File: config.mk
export PLATFORM = asap7
export DESIGN_NAME = wb_burst_master
export DESIGN_NICKNAME = d
export VERILOG_FILES = /design/src/rtl/wb_master_pkg.sv /design/src/rtl/wb_burst_master.sv
export SDC_FILE = /design/constraint.sdc
export NUM_CORES = 1
export LEC_CHECK = 0
export BUFFER_PORTS_ARGS = -buffer_cell BUFx4_ASAP7_75t_R
export CAP_MARGIN = 15
export CORE_MARGIN = 2.5
export CORE_UTILIZATION = 35
export CORNER = TC
export CTS_CLUSTER_SIZE = 14
export DETAILED_ROUTE_END_ITERATION = 12
export GPL_ROUTABILITY_DRIVEN = 0
export SETUP_SLACK_MARGIN = 2.0
export SKIP_CTS_REPAIR_TIMING = 1
export SYNTH_ARGS = -nofsm -noshare
export SYNTH_HDL_FRONTEND = slang
export SYNTH_SLANG_ARGS = --single-unit
File: constraint.sdc
# times in ps, capacitances in fF
create_clock -name sys_clk -period 380 [get_ports sys_clk]
set_clock_uncertainty 15 [all_clocks]
set_input_delay 19 -clock sys_clk [delete_from_list [all_inputs] [get_ports sys_clk]]
set_output_delay 19 -clock sys_clk [all_outputs]
set_load 2 [all_outputs]
File: src/rtl/wb_master_pkg.sv
// Shared types and Wishbone cycle-type encodings for the burst master.
package wb_master_pkg;

  typedef enum logic [1:0] {
    StIdle,
    StWdata,
    StBus,
    StFin
  } state_e;

  localparam logic [2:0] CTI_CLASSIC = 3'b000;
  localparam logic [2:0] CTI_INCR    = 3'b010;
  localparam logic [2:0] CTI_EOB     = 3'b111;

  // Single-beat bursts are plain classic cycles; longer ones mark their last beat.
  function automatic logic [2:0] cti_for(input logic [2:0] len, input logic [2:0] beat);
    if (len == 3'd0) begin
      return CTI_CLASSIC;
    end
    if (beat == len) begin
      return CTI_EOB;
    end
    return CTI_INCR;
  endfunction

endpackage

File: src/rtl/wb_burst_master.sv
// Wishbone incrementing-burst master: 1..8 beats per command, per-beat write data
// handshake, registered read data, and an ack timeout that abandons the burst.
module wb_burst_master
  import wb_master_pkg::*;
#(
  parameter int unsigned DW  = 32,
  parameter int unsigned AW  = 26,
  parameter int unsigned TMO = 255
) (
  input  logic            sys_clk,
  input  logic            RESETN,
  input  logic            req_valid,
  output logic            req_ready,
  input  logic            req_we,
  input  logic [AW-1:0]   req_addr,
  input  logic [2:0]      req_len,
  input  logic [DW/8-1:0] req_sel,
  input  logic            wr_valid,
  input  logic [DW-1:0]   wr_data,
  output logic            wr_ready,
  output logic            rd_valid,
  output logic [DW-1:0]   rd_data,
  output logic            rd_last,
  output logic            done,
  output logic            err_tmo,
  output logic            wb_cyc_i,
  output logic            wb_stb_i,
  output logic            wb_we_i,
  output logic [AW-1:0]   wb_addr_i,
  output logic [DW-1:0]   wb_dat_i,
  output logic [DW/8-1:0] wb_sel_i,
  output logic [2:0]      wb_cti_i,
  input  logic            wb_ack_o,
  input  logic [DW-1:0]   wb_dat_o
);

  localparam int unsigned SW = DW / 8;
  localparam int unsigned TW = $clog2(TMO + 1);

  state_e          state_q, state_d;
  logic            we_q, we_d;
  logic [AW-1:0]   addr_q, addr_d;
  logic [2:0]      len_q, len_d;
  logic [2:0]      beat_q, beat_d;
  logic [SW-1:0]   sel_q, sel_d;
  logic [DW-1:0]   wdat_q, wdat_d;
  logic [TW-1:0]   tmo_q, tmo_d;
  logic            err_q, err_d;
  logic            rd_valid_q, rd_valid_d;
  logic            rd_last_q, rd_last_d;
  logic [DW-1:0]   rd_data_q, rd_data_d;
  logic            last_beat;

  assign last_beat = (beat_q == len_q);

  always_comb begin
    state_d    = state_q;
    we_d       = we_q;
    addr_d     = addr_q;
    len_d      = len_q;
    beat_d     = beat_q;
    sel_d      = sel_q;
    wdat_d     = wdat_q;
    tmo_d      = '0;
    err_d      = 1'b0;
    rd_valid_d = 1'b0;
    rd_last_d  = 1'b0;
    rd_data_d  = rd_data_q;

    case (state_q)
      StIdle: begin
        if (req_valid) begin
          we_d    = req_we;
          addr_d  = req_addr;
          len_d   = req_len;
          sel_d   = req_sel;
          beat_d  = 3'd0;
          state_d = req_we ? StWdata : StBus;
        end
      end
      StWdata: begin
        if (wr_valid) begin
          wdat_d  = wr_data;
          state_d = StBus;
        end
      end
      StBus: begin
        // An ack in the timeout cycle still completes the beat.
        if (wb_ack_o) begin
          addr_d = addr_q + AW'(1);
          beat_d = beat_q + 3'd1;
          if (!we_q) begin
            rd_valid_d = 1'b1;
            rd_last_d  = last_beat;
            rd_data_d  = wb_dat_o;
          end
          if (last_beat) begin
            state_d = StFin;
          end else if (we_q) begin
            state_d = StWdata;
          end
        end else if (tmo_q == TW'(TMO - 1)) begin
          err_d   = 1'b1;
          state_d = StIdle;
        end else begin
          tmo_d = tmo_q + TW'(1);
        end
      end
      StFin: begin
        state_d = StIdle;
      end
      default: begin
        state_d = StIdle;
      end
    endcase
  end

  always_ff @(posedge sys_clk) begin
    if (!RESETN) begin
      state_q    <= StIdle;
      we_q       <= 1'b0;
      addr_q     <= '0;
      len_q      <= 3'd0;
      beat_q     <= 3'd0;
      sel_q      <= '0;
      wdat_q     <= '0;
      tmo_q      <= '0;
      err_q      <= 1'b0;
      rd_valid_q <= 1'b0;
      rd_last_q  <= 1'b0;
      rd_data_q  <= '0;
    end else begin
      state_q    <= state_d;
      we_q       <= we_d;
      addr_q     <= addr_d;
      len_q      <= len_d;
      beat_q     <= beat_d;
      sel_q      <= sel_d;
      wdat_q     <= wdat_d;
      tmo_q      <= tmo_d;
      err_q      <= err_d;
      rd_valid_q <= rd_valid_d;
      rd_last_q  <= rd_last_d;
      rd_data_q  <= rd_data_d;
    end
  end

  // Held off while RESETN is low so no command is offered during reset.
  assign req_ready = RESETN && (state_q == StIdle);
  assign wr_ready  = (state_q == StWdata);
  assign wb_cyc_i  = (state_q == StWdata) || (state_q == StBus);
  assign wb_stb_i  = (state_q == StBus);
  assign wb_we_i   = we_q;
  assign wb_addr_i = addr_q;
  assign wb_dat_i  = wdat_q;
  assign wb_sel_i  = sel_q;
  assign wb_cti_i  = cti_for(len_q, beat_q);
  assign rd_valid  = rd_valid_q;
  assign rd_last   = rd_last_q;
  assign rd_data   = rd_data_q;
  assign done      = (state_q == StFin);
  assign err_tmo   = err_q;

endmodule

* After elaboration in Yosys (flattened, before gate mapping) *
Cells that the tools add are included.

storage, ports and cells
  register bits = 114
  output and inout port bits = 106
  word-level logic and storage cells = 66

cells by class
  add/subtract/negate cells = 3
  equality and inequality tests = 10
  muxes and demuxes = 23
  bitwise gates (word level) = 4
  reduce and logical (&&, ||, !) cells = 14

operator list
  cell                                                                     count
  26-bit two-way mux                                                       2
  26-bit case mux with 2 select lines                                      1
  26-bit by 1-bit adder with 26-bit output, second input constant          1
  3-bit two-way mux                                                        6
  2-bit two-way mux                                                        7
  3-bit AND reduction                                                      3
  8-bit by 1-bit adder with 8-bit output, second input constant            1
  8-bit equality test, second input constant                               1
  2-bit case mux with 4 select lines                                       1
  4-bit OR reduction                                                       2
  3-bit case mux with 2 select lines                                       1
  1-bit two-way mux                                                        5
  2-bit equality test, second input constant                               2
  2-bit inequality test, second input constant                             2
  4-bit by 2-bit inequality test with 1-bit output, second input constant  1
  1-bit inverter                                                           4
  2-bit AND reduction                                                      2
  4-bit AND reduction                                                      1
  3-bit by 1-bit adder with 3-bit output, second input constant            1
  3-bit equality test                                                      1
  3-bit logical NOT                                                        1
  3-bit by 1-bit inequality test with 1-bit output, second input constant  1
  3-bit OR reduction                                                       1
  2-bit by 1-bit equality test with 1-bit output, second input constant    1
  5 further kinds                                                          5

* Longest topological paths before layout *
  word-level depth = 5
  gate-level depth with buffers = 8
  mapped depth without buffers = 6

* Worst setup path before layout *
OpenSTA, ideal clock, no wires.

  path kind = register -> register
  from = register addr_q[6], in the netlist wb_addr_i[6]
  to = register addr_q[19], in the netlist wb_addr_i[19]
  setup time = 17.9 ps
  arrival time = 256.9 ps
  required time = 347.1 ps
  path slack = 90.1 ps
  stages on the path, launching flop included = 7
  path buffers = 1
  period minus slack after synthesis = 289.9 ps
  path through = DFFHQNx1 > OR5x1 > OR2x6 > BUFx12f > OR4x1 > AOI211x1 > OA21x2

on the way
  cells in the longest elaborated chain, start to end = 3

RTL lines
  element                                   line                    source
  from (decl)                               wb_burst_master.sv:42   logic [AW-1:0] addr_q, addr_d;
  from (signal assigned)                    wb_burst_master.sv:135  addr_q <= addr_d;
  26-bit by 1-bit adder with 26-bit output  wb_burst_master.sv:90   addr_d = addr_q + AW'(1);
  26-bit two-way mux                        wb_burst_master.sv:89   if (wb_ack_o) begin
  26-bit case mux with 2 select lines       wb_burst_master.sv:70   case (state_q)

No other way between the ends. The select of a mux whose other input is x is not followed.
A chain may end at the register's enable or synchronous reset.

* Final worst setup path *
  from = register state_q[0]
  to = register addr_q[21], in the netlist wb_addr_i[21]

on the way
  cells in the longest elaborated chain, start to end = 3
  elaborated cells on any way between the ends = 7

RTL lines
  element                                                                                          line                    source
  from (decl)                                                                                      wb_burst_master.sv:40   state_e state_q, state_d;
  from (signal assigned)                                                                           wb_burst_master.sv:120  state_q <= StIdle;
  from (signal assigned)                                                                           wb_burst_master.sv:133  state_q <= state_d;
  2-bit equality test / 2-bit logical NOT (equally long branches)                                  wb_burst_master.sv:70
  2-bit by 1-bit inequality test with 1-bit output (no source line), or another cell as far along  --
  3-bit AND reduction (no source line)                                                             --

Several ways; a longest one is shown, not always the timed one.

==> metrics.md <==
| Metric | Value |
|---|---|
| Largest net degree at the start of global routing | `65` |
| Post-synthesis cell area | `79.8 sq um` |
| Tightest Pin Transition | `220 ps` |
| DP Worst Slack | `between 30 and 40 ps` |
| Final wirelength | `2510 microns` |
| Crit path arrival time | `just over 400 ps` |
| Pwr dens | `10400 nW/um^2` |
| CP Cell Sequence | `BUFx3 -> NAND3x1 -> OA31x2 -> OR4x1 -> AND4x1 -> AO21x1` |
| Comb power frac | `around a third` |
| Post-synth top flop | `DFFHQNx1` |
| Count leader, synth | `DFFHQNx1` |
| Post-synthesis average cell area | `between 0.1 and 0.15 sq um` |
| Fin. Hold Viols | `40` |
| Worst path required time | `~430 ps` |
| Area Overhead vs Synth | `51.0%` |
| Final Critical Period | `~350 ps` |
| Ys Warns | `1` |
| Clock Sinks | `114` |
| CP Capture Type | `register` |
| Slowest stage delay, CP | `just under 90 ps` |
| Crit-path max FO | `29` |
| Via count | `between 7000 and 8000` |
| Instance count of the mapped netlist | `~640` |
| Cell Count Post-Placement | `920` |
| Crit start category | `register` |
| Number of remaining DRC errors | `0` |
| FF+latch count, synth | `approximately 110` |
| HPWL after DPL | `roughly 1800 microns` |
| Initial DRC Count | `roughly 160` |
| Worst-Skew Late Latency | `roughly 82 ps` |
| CTS tree | `done` |
| Register area share after synthesis | `41.7%` |
| I/O Pins | `approximately 210` |
| Flop2flop setup slack | `about 28 ps` |
| Cell leakage power | `around 120 nW` |
| Vias per cell | `6.38` |
| Dominant cell type by area after synthesis | `DFFHQNx1` |
| Die Y | `20.1 microns` |
| Antenna cells | `0` |
| Buffers on Ports | `approximately 210` |
| Final hold slack | `-36.9 ps` |
| Number of max-cap violations | `0` |
| Post-synthesis net count | `740` |
| # nets final | `between 1000 and 1500` |
| M4 wire len | `between 300 and 400 microns` |
| Final worst setup slack | `28.0 ps` |
| Antenna viol nets, final | `0` |
| Final setup fails | `0` |
| Ys async rst share | `0%` |
| Root buffer cell | `BUFx4` |
| CTS buffer count | `17` |
| Failing checks | `negative hold slack` |
| Fin. max-slew vios | `0` |
| Fin crit share | `92.6%` |
| Slew headroom | `31.3%` |
| Die area | `404 sq um` |
| Gr usage total | `under 10%` |
| Synth top area share | `between 40% and 50%` |
| Vias in the first global route | `between 6000 and 7000` |
| Post-synth top cells | `DFFHQNx1, INVx1, OA211x2` |
| # rows | `between 50 and 60` |
| RSZ-0062 raised after global routing | `no` |
| Worst Hold Class | `in -> reg` |
| Crit path max-delay cell type | `DFFHQNx1` |
| Sequential Power Share | `a little over a third` |
| H-tree depth | `4` |
| DRT Pass-1 Iters | `4` |
| Longest Clk Path Bufs | `2` |
| Initial core utilization | `between 30% and 40%` |
| CTS clock-pin slew for the worst setup and hold paths | `between 10 and 15 ps` |
| Clock Power Share | `a little under a third` |
| Total core area | `approximately 220 sq um` |
| Sum Neg Setup Slack | `0 ps` |
| Finished Layout Cells | `1142` |
| Sw Share | `between 20% and 30%` |
| Fmax | `between 2000 and 3000 MHz` |
| Switch Pwr | `~0.00035 W` |
| M2 WL | `roughly 850 microns` |
| Per-cell routed wire length | `between 2 and 2.5 microns` |
| Post-DP Area | `between 100 and 150 sq um` |
| P_int | `0.000908 W` |
| Synth top area cells | `DFFHQNx1, OA211x2, INVx1, NAND2x1, OR2x2` |
| Distinct cells, synth | `38` |
| Final std cell area, no fill | `between 100 and 150 sq um` |
| Finished Core Util | `about 54%` |
| Status | `finished with violations` |
| Gr ovfl total | `0` |
| M3 Wirelength | `around 1200 microns` |
| Worst IR drop on VDD | `about 3.4 mV` |
| Share of cells above drive strength 1 | `about three fifths` |
| Die width | `between 20 and 25 microns` |
| First-pass GRT wire length | `~3500 microns` |
| CP Class | `reg -> reg` |
stage by stage:
step | power (W) | hold WS [ps]
after floorplan | 0.000709 | 16.8
after global placement | 0.000829 | 40.9
after detailed placement | 0.000832 | 41.1
after CTS | 0.00122 | -47.7
after global routing | 0.00130 | -41.7
final | 0.00126 | -36.9
area by class of cell:
cell class / count / area, sq um
fill: 1168 / 102
multi-input combinational: 369 / 38.1
inverter: 111 / 4.86
timing repair buffer: 409 / 36.1
tap: 110 / 3.21
clock inverter: 2 / 0.146
clock buffer: 27 / 4.75
sequential: 114 / 33.2
layer usage:
metal / up-vias / GRT usage, %
M1: 2917 / -
M3: 429 / 12.1
M6: 0 / 0
M7: - / 0
M4: 138 / 4.72
M2: 3797 / 13.2
M5: 2 / 4.14
registers in the layout, indices dropped and copies added, names as in the netlist, 2 cells and up:
name / flops
wb_sel_i: 4
state_q: 2
wb_dat_i: 32
wb_addr_i: 26
rd_data: 32
len_q: 3
tmo_q: 8
beat_q: 3
power by group through the flow:
stage	Combinational [W]	Clock (W)	Sequential, W
3_5_place_dp	0.000365	0	0.000467
4_1_cts	0.000366	0.000398	0.000457
3_3_place_gp	0.000362	0	0.000467
2_1_floorplan	0.000248	0	0.000461
6_report	0.000406	0.000395	0.000457
5_1_grt	0.000426	0.000411	0.000459
cells in the final DEF (no fill, tap or decap), types with 7 or more instances in the layout:
cell type,count
BUFx4,209
OR2x2,42
BUFx2,194
INVx1,111
AND2x2,18
AO21x1,24
AND3x1,21
OAI21x1,8
OA211x2,82
AOI21x1,7
OA21x2,34
OR4x1,11
BUFx10,19
OR3x1,23
DFFHQNx1,114
NAND2x1,50
critical path, delay by kind of cell, from the launching register on:
kind | cells | cell delay [ps]
buffers and inverters | 1 | 43
DFF | 1 | 87
AOI/OAI and AO/OA | 2 | 94
and+or+nand+nor | 3 | 86
cells by family (layout without fill, tap and decap cells):
group | count (synthesis) | in the layout | share of synthesized area (%)
compound gates | 170 | 170 | 24.1
xor+xnor | 8 | 8 | 1.63
flops | 114 | 114 | 41.7
buf+inv | 154 | 549 | 10.5
simple gates | 191 | 191 | 22.1
final timing paths:
check / cells past startpoint / start / end
worst min-delay path: 2 / wb_dat_o[29] / rd_data[29]
worst min register to register: 2 / tmo_q[5] / tmo_q[5]
worst max register to register: 6 / state_q[0] / wb_addr_i[21]
worst max-delay path: 6 / state_q[0] / wb_addr_i[21]
No activity file was read; power rests on OpenSTA's default activity.
